File: src/rtl/opb_register_bank_ppc2simulink.sv
// Double-buffered bank of NUM_REGS OPB-writable registers, committed atomically on user_sync.
// Define OPB_REGBANK_ACTIVE_READBACK_EN to read back active (instead of shadow) values.
module opb_register_bank_ppc2simulink #(
  parameter int                      C_OPB_AWIDTH = 32,
  parameter int                      C_OPB_DWIDTH = 32,
  parameter logic [C_OPB_AWIDTH-1:0] C_BASEADDR   = 32'h01000800,
  parameter logic [C_OPB_AWIDTH-1:0] C_HIGHADDR   = 32'h010008FF,
  parameter int                      NUM_REGS     = 8,
  parameter logic [31:0]             RESET_VAL    = 32'h00000000
) (
  input  logic                      OPB_Clk,
  input  logic                      OPB_Rst,
  input  logic [0:C_OPB_AWIDTH-1]   OPB_ABus,
  input  logic [0:3]                OPB_BE,
  input  logic [0:C_OPB_DWIDTH-1]   OPB_DBus,
  input  logic                      OPB_RNW,
  input  logic                      OPB_select,
  input  logic                      OPB_seqAddr,
  output logic [0:C_OPB_DWIDTH-1]   Sl_DBus,
  output logic                      Sl_xferAck,
  output logic                      Sl_errAck,
  output logic                      Sl_retry,
  output logic                      Sl_toutSup,
  input  logic                      user_sync,
  output logic [NUM_REGS*32-1:0]    user_data_out,
  output logic                      user_commit
);

`ifdef OPB_REGBANK_ACTIVE_READBACK_EN
  localparam logic ACTIVE_RB = 1'b1;
`else
  localparam logic ACTIVE_RB = 1'b0;
`endif

  typedef enum logic [1:0] {IDLE, ACK, HOLD} state_t;

  state_t      state;
  logic [31:0] word_p0;
  logic [31:0] wdata_p0;
  logic [3:0]  be_p0;
  logic        rnw_p0;
  logic        ack_q;
  logic [31:0] dbus_q;
  logic [31:0] shadow_q [NUM_REGS];
  logic [31:0] active_q [NUM_REGS];
  logic        pending_q;
  logic        force_q;
  logic        commit_q;
  logic [15:0] commit_count;
  logic        hit;
  logic        wr_en;
  logic        commit;
  logic [31:0] ctrl_word;
  logic [31:0] rd_word;
  logic        unused_seq;

  // be[3] guards reg bits 31:24, i.e. OPB_BE[0] / DBus[0:7]
  function automatic logic [31:0] apply_be(input logic [31:0] cur, input logic [31:0] data,
                                           input logic [3:0] be);
    logic [31:0] res;
    res = cur;
    for (int b = 0; b < 4; b++) begin
      if (be[b]) res[8*b +: 8] = data[8*b +: 8];
    end
    return res;
  endfunction

  assign unused_seq = OPB_seqAddr;
  assign hit        = OPB_select && (OPB_ABus >= C_BASEADDR) && (OPB_ABus <= C_HIGHADDR);
  assign wr_en      = (state == ACK) && !rnw_p0;
  assign commit     = force_q || (pending_q && user_sync);
  assign ctrl_word  = {commit_count, 7'b0, ACTIVE_RB, 7'b0, pending_q};

  always_comb begin
    rd_word = '0;
    for (int i = 0; i < NUM_REGS; i++) begin
      if (word_p0 == 32'(i)) rd_word = ACTIVE_RB ? active_q[i] : shadow_q[i];
    end
    if (word_p0 == 32'(NUM_REGS)) rd_word = ctrl_word;
  end

  // Stage p0: capture the decoded transfer when leaving IDLE
  always_ff @(posedge OPB_Clk) begin
    if (state == IDLE && hit) begin
      word_p0  <= 32'((OPB_ABus - C_BASEADDR) >> 2);
      wdata_p0 <= OPB_DBus;
      be_p0    <= OPB_BE;
      rnw_p0   <= OPB_RNW;
    end
  end

  always_ff @(posedge OPB_Clk) begin
    if (OPB_Rst) begin
      state  <= IDLE;
      ack_q  <= 1'b0;
      dbus_q <= '0;
    end else begin
      ack_q  <= 1'b0;
      dbus_q <= '0;
      case (state)
        IDLE: if (hit) state <= ACK;
        ACK: begin
          ack_q <= 1'b1;
          if (rnw_p0) dbus_q <= rd_word;
          state <= HOLD;
        end
        HOLD:    state <= IDLE;
        default: state <= IDLE;
      endcase
    end
  end

  // Commit is evaluated before the bus write so a same-cycle write lands only in shadow
  // and a same-cycle ARM survives the commit.
  always_ff @(posedge OPB_Clk) begin
    if (OPB_Rst) begin
      for (int i = 0; i < NUM_REGS; i++) begin
        shadow_q[i] <= RESET_VAL;
        active_q[i] <= RESET_VAL;
      end
      pending_q    <= 1'b0;
      force_q      <= 1'b0;
      commit_q     <= 1'b0;
      commit_count <= '0;
    end else begin
      commit_q <= 1'b0;
      if (commit) begin
        active_q     <= shadow_q;
        pending_q    <= 1'b0;
        force_q      <= 1'b0;
        commit_q     <= 1'b1;
        commit_count <= commit_count + 16'd1;
      end
      if (wr_en) begin
        for (int i = 0; i < NUM_REGS; i++) begin
          if (word_p0 == 32'(i)) shadow_q[i] <= apply_be(shadow_q[i], wdata_p0, be_p0);
        end
        if (word_p0 == 32'(NUM_REGS) && be_p0[0]) begin
          if (wdata_p0[2])      pending_q <= 1'b0;
          else if (wdata_p0[0]) pending_q <= 1'b1;
          if (wdata_p0[1])      force_q   <= 1'b1;
        end
      end
    end
  end

  always_comb begin
    user_data_out = '0;
    for (int i = 0; i < NUM_REGS; i++) begin
      user_data_out[32*i +: 32] = active_q[i];
    end
  end

  assign Sl_DBus     = dbus_q;
  assign Sl_xferAck  = ack_q;
  assign Sl_errAck   = 1'b0;
  assign Sl_retry    = 1'b0;
  assign Sl_toutSup  = 1'b0;
  assign user_commit = commit_q;

endmodule

File: config.mk
export PLATFORM = ihp-sg13g2
export DESIGN_NAME = opb_register_bank_ppc2simulink
export DESIGN_NICKNAME = d
export VERILOG_FILES = /design/src/rtl/opb_register_bank_ppc2simulink.sv
export SDC_FILE = /design/constraint.sdc
export NUM_CORES = 1
export LEC_CHECK = 0
export BUFFER_PORTS_ARGS = -buffer_cell sg13g2_buf_2
export CORE_ASPECT_RATIO = 0.5
export CORE_MARGIN = 17
export CORE_UTILIZATION = 58
export CTS_CLUSTER_DIAMETER = 120
export DETAILED_ROUTE_END_ITERATION = 6
export PLACE_DENSITY = 0.82
export SYNTH_ARGS = -nofsm -noshare
export SYNTH_HDL_FRONTEND = slang
export SYNTH_SLANG_ARGS = --single-unit
File: constraint.sdc
create_clock -name OPB_Clk -period 1.7 [get_ports OPB_Clk]
set_input_delay 0.34 -clock OPB_Clk [delete_from_list [all_inputs] [get_ports OPB_Clk]]
set_output_delay 0.34 -clock OPB_Clk [all_outputs]
set_load 0.02 [all_outputs]
**Yosys cells after proc, flatten, opt, wreduce, memory -nomap -nowiden**

Index checks and enable logic that the tools add are counted.

- Flip-flop bits (word level): 633
- Bits of input ports: 74
- Output and inout bits: 293
- Word-level logic and storage cells: 134

- Add/subtract/negate cells: 2
- $lt $le $gt $ge: 2
- Equality and inequality tests: 10
- Mux-type cells: 22
- Bitwise gates (word level): 2
- Reduce and logical (&&, ||, !) cells: 44

Operator list:

| cell | number |
|---|---|
| $mux 32 | 9 |
| $eq 30x3->1 const B | 4 |
| $reduce_and 3->1 | 32 |
| $eq 30x2->1 const B | 2 |
| $ge 32x25->1 const B | 1 |
| $le 32x25->1 const B | 1 |
| $logic_not 32->1 | 1 |
| $sub 32x25->32 const B | 1 |
| $eq 30x1->1 const B | 1 |
| $eq 30x4->1 const B | 1 |
| $add 16x1->16 const B | 1 |
| $mux 1 | 11 |
| $logic_and 1x1->1 | 6 |
| $pmux 2 s2 | 1 |
| $reduce_or 4->1 | 1 |
| $reduce_or 3->1 | 1 |
| $eq 2x1->1 const B | 1 |
| $logic_not 2->1 | 1 |
| $mux 2 | 1 |
| $ne 2x2->1 const B | 1 |
| $not 1->1 | 2 |
| $logic_not 1->1 | 1 |
| $logic_or 1x1->1 | 1 |

**Longest topological paths before layout**

- Depth in word-level cells: 10
- Depth in mapped cells: 10
- Mapped depth without buffers: 5

**Worst setup path before layout**

Ideal clock, no wire load.

- Path kind: input to register
- From: input OPB_ABus[3] (netlist name)
- To: register wdata_p0[3]
- Arrival: 1.128 ns
- Data required time: 1.578 ns
- Path slack: 0.450 ns
- Cell stages on the path: 7
- Buffers on the path: 3
- Cells stage by stage: nor4_1 -> nand4_1 -> nor2_1 -> buf_2 -> buf_8 -> buf_8 -> mux2_1

- Longest elaborated chain between the ends: 4

Ends and longest elaborated chain:

| what | line | text |
|---|---|---|
| start, declared | 13 | `input logic [0:C_OPB_AWIDTH-1] OPB_ABus,` |
| $ge 32x25->1 | 69 | `assign hit = OPB_select && (OPB_ABus >= C_BASEADDR) && (OPB_ABus <= C_HIGHADDR);` |
| $logic_and 1x1->1 | 69 |  |
| $logic_and 1x1->1 (*) | 69 |  |
| $logic_and 1x1->1 (*) | 84 | `if (state == IDLE && hit) begin` |
| end signal, assigned | 86 | `wdata_p0 <= OPB_DBus;` |
| end, declared | 39 | `logic [31:0] wdata_p0;` |

Mark *: on every way between the ends. The rest lies on a longest branch, timed or not.
A chain may end at the register's enable or synchronous reset.

**Worst setup path after layout**

- From: register state[1]
- To: register shadow_q[18] (netlist name)

- Longest elaborated chain between the ends: 3

Ends and longest elaborated chain:

| what | line | text |
|---|---|---|
| start, declared | 37 | `state_t state;` |
| start signal, assigned | 94 | `state <= IDLE;` |
| start signal, assigned | 101 | `IDLE: if (hit) state <= ACK;` |
| start signal, assigned | 105 | `state <= HOLD;` |
| $eq 2x1->1 | 70 | `assign wr_en = (state == ACK) && !rnw_p0;` |
| $logic_and 1x1->1 | 70 |  |
| $reduce_and 3->1 (no source line) | - |  |
| end signal, assigned by index | 136 | `if (word_p0 == 32'(i)) shadow_q[i] <= apply_be(shadow_q[i], wdata_p0, be_p0);` |
| end, declared | 44 | `logic [31:0] shadow_q [NUM_REGS];` |

No other way between the ends.

==> impl_metrics.toml <==
[place]
place_congestion = 0.5956
port_buffers = 360
placed_cell_area_mm2 = 0.06226
dp.cells = 4099
post-dp-hpwl_mm = 103.7

[timing]
finalSetupViolations = 0
min_period_over_period_pct = 98.72
rsz0062_at_grt = "no"
min_period_ns = 1.678
max_freq_mhz = 595.8
drv_fanout = 1
skew_ns = 0.01496
slew_headroom_pct = 78.56
final-hold-violation-count = 0
slew_violations = 0
worst_slew_pin_slew_ns = 0.5377
setup-tns-final_ns = 0

[die]
fp-row-count = 56
coreArea_mm2 = 0.09165
die_area_mm2 = 0.1173
taps = 0
die_h_um = 250.8
start_util_pct = 59.51
die_w_um = 467.7
pin_count = 367

[critical_path]
cp.arrival_ns = 1.89
critical_path.top_delay_family = "simple AND/OR/NAND/NOR gates"
cp.required_ns = 1.91
worst_path_max_delay_cell = "nor4_2"
path_cells = "nand2b_2 -> buf_2 -> nor4_2 -> buf_1 -> nand4_1 -> buf_1 -> nand2_1 -> a21oi_1"
worst_setup_path_start_kind = "flop"
worst_setup_path_end_kind = "flop"
crit_path_max_incr_delay_ns = 0.25
path_class = "flop to flop"
crit_fanout = 8
path_buf_inv = 3
cpMostUsedCell = "buf_1"

[pwr]
peakVddDrop_mv = 23.22
power_uw = 33410
p_leak_uw = 1.984
power.density_mw_per_mm2 = 500.6

[run]
drv_cap = 0

[route]
wl_metal3_mm = 52.10
vias = 25110
ant_nets = 0
firstDrtPassIters = 5
viasPerCell = 5.980
drc = 0
routed_wl_mm = 131.3
wire_per_inst_um = 31.26
wl_metal4_mm = 7.744
top_layer = "Metal5"
wl_metal2_mm = 70.39
drt_iter0_drc = 1985

[hold_path]
hold_class = "primary input to flop"

[clocking]
path_clk_slew_ns = 0.03
hold_buffers = 0
clock_path_buffers = 3
cts_buffers = 97
cts_sinks = 633
clock_latency_ns = 0.34
htree_levels = 4
cts_tree = "built"
root_buffer = "buf_16"

[synth]
yosysSeqAreaShare_pct = 56.86
ys_types = 40
syn_avg_cell_area_um2 = 18.11
yosysWarnings = 1
postSynthCellCount = 3011
ys_seq_elements = 633
syn_area_mm2 = 0.05454

[run_status]
status = "finished, violations left"
violations = "fanout limit"

[global_route]
grt_max_degree = 17
grt_pass1_wl_mm = 192.3
gr-total-overflow = 0
antenna_found_initial = 1
grt_pass1_vias = 24560
grt_util_all_layers_pct = 14.16

[finish]
areaGrowthSynthToFinish_pct = 22.37
fill_cells = 3906
stdcell_count = 4199
drive_above_1_share_pct = 18.17
finish.instance_area_mm2 = 0.06674
final_nets = 4273
final_common_cell = "nand2_1"
diodes = 0
final_cell_mix = "nand2_1 (967), dfrbpq_1 (633), tiehi (633)"
-- worst paths after layout --
path	startpoint	end	slack [ns]	cells after the start
max reg2reg	state[1]$_SDFFE_PP0P_	shadow_q[18]$_SDFFE_PP0P_	0.02	8
min	OPB_DBus[28]	wdata_p0[3]$_DFFE_PP_	0.20	2
min reg2reg	word_p0[23]$_DFFE_PP_	word_p0[23]$_DFFE_PP_	0.28	1
max	state[1]$_SDFFE_PP0P_	shadow_q[18]$_SDFFE_PP0P_	0.02	8
-- kinds of logic (layout without fill, tap and decap cells) --
family	Yosys count	in the layout	share of synthesized area [%]
compound gates	616	616	11.15
simple gates	1324	1324	19.99
flops	633	633	56.86
other cells	2	636	0.02662
mux	97	97	4.106
buf+inv	323	877	7.436
xor+xnor	16	16	0.4259
-- sequential cells by signal (all words and copies together) (netlist names) --
| register | flops |
|---|---|
| be_p0 | 4 |
| Sl_xferAck | 1 |
| word_p0 | 30 |
| state | 2 |
| force_q | 1 |
| rnw_p0 | 1 |
| commit_count | 16 |
| Sl_DBus | 32 |
| wdata_p0 | 32 |
| shadow_q | 256 |
| user_data_out | 256 |
| user_commit | 1 |
| pending_q | 1 |
-- power breakdown --
group / total [uW] / internal, uW / switching [uW]
combinational: 415 / 77.0 / 338
sequential: 20200 / 20200 / 0.00605
clock: 12800 / 8370 / 4440
total: 33400 / 28600 / 4770
-- layout make-up --
| type | count | area (um^2) | share of cell area [%] |
|---|---|---|---|
| clock buffer | 98 | 4445 | 6.661 |
| clock inverter | 1 | 5.443 | 0.008156 |
| inverter | 7 | 39.92 | 0.05981 |
| multi-input combinational | 2053 | 19470 | 29.17 |
| sequential | 633 | 31010 | 46.47 |
| tie | 636 | 4616 | 6.917 |
| timing repair buffer | 771 | 7151 | 10.71 |
-- through the flow --
step / worst slack, ns / hold WS (ns) / util, %
after floorplan: 0.4498 / 0.2569 / -
after global placement: 0.1122 / 0.2664 / 67.92
after detailed placement: 0.06638 / 0.2690 / 67.93
after CTS: 0.03888 / 0.1384 / 72.79
after global routing: 0.006014 / 0.1187 / 72.82
final: 0.02168 / 0.1983 / 72.82
-- metal layers --
layer,GRT usage (%),vias up
Metal1,-,12310
Metal2,36.93,11580
Metal3,20.66,1159
Metal4,0.5412,58
Metal5,0.2317,-
-- timing repair --
action                                  4_1_cts  5_1_grt
endpoints found under the setup margin        0       97
setup buffers                                 0        1
resized for setup                             0        8
-- worst register-to-register path: cells and delay by family (launching register included) --
| family | cells | stage delay [ns] |
|---|---|---|
| AND/OR/NAND/NOR | 4 | 0.71 |
| buffers and inverters | 3 | 0.60 |
| flip-flops | 1 | 0.17 |
| AO/OA/AOI/OAI | 1 | 0.08 |
-- cell usage after synthesis --
cell,number,share of area [%]
nor2_2,5,0.10
and4_1,34,0.90
nor3_2,2,0.060
and2_1,24,0.40
a21oi_1,469,7.8
nand2_1,967,13
nand4_1,44,0.88
nor2b_2,7,0.16
nor2_1,48,0.64
nor2b_1,30,0.50
dfrbpq_1,633,57
buf_2,62,1.0
tielo,1,0.013
and3_1,6,0.14
buf_8,62,2.7
inv_1,6,0.060
or4_1,1,0.027
or2_1,3,0.050
a21o_1,4,0.093
nor4_1,7,0.14
nor4_2,15,0.60
nand3b_1,4,0.093
nand2b_1,9,0.15
a221oi_1,5,0.13
tiehi,1,0.013
mux2_1,73,2.4
a22oi_1,58,1.2
a21oi_2,64,1.7
o21ai_1,16,0.27
buf_4,56,1.5
inv_2,1,0.013
buf_16,5,0.42
nand2_2,90,1.8
buf_1,131,1.7
nor3_1,8,0.13
nand2b_2,2,0.053
xnor2_1,4,0.11
mux4_1,24,1.7
nand3_1,18,0.30
xor2_1,12,0.32
Note: power is estimated with default switching activity, not from simulation.
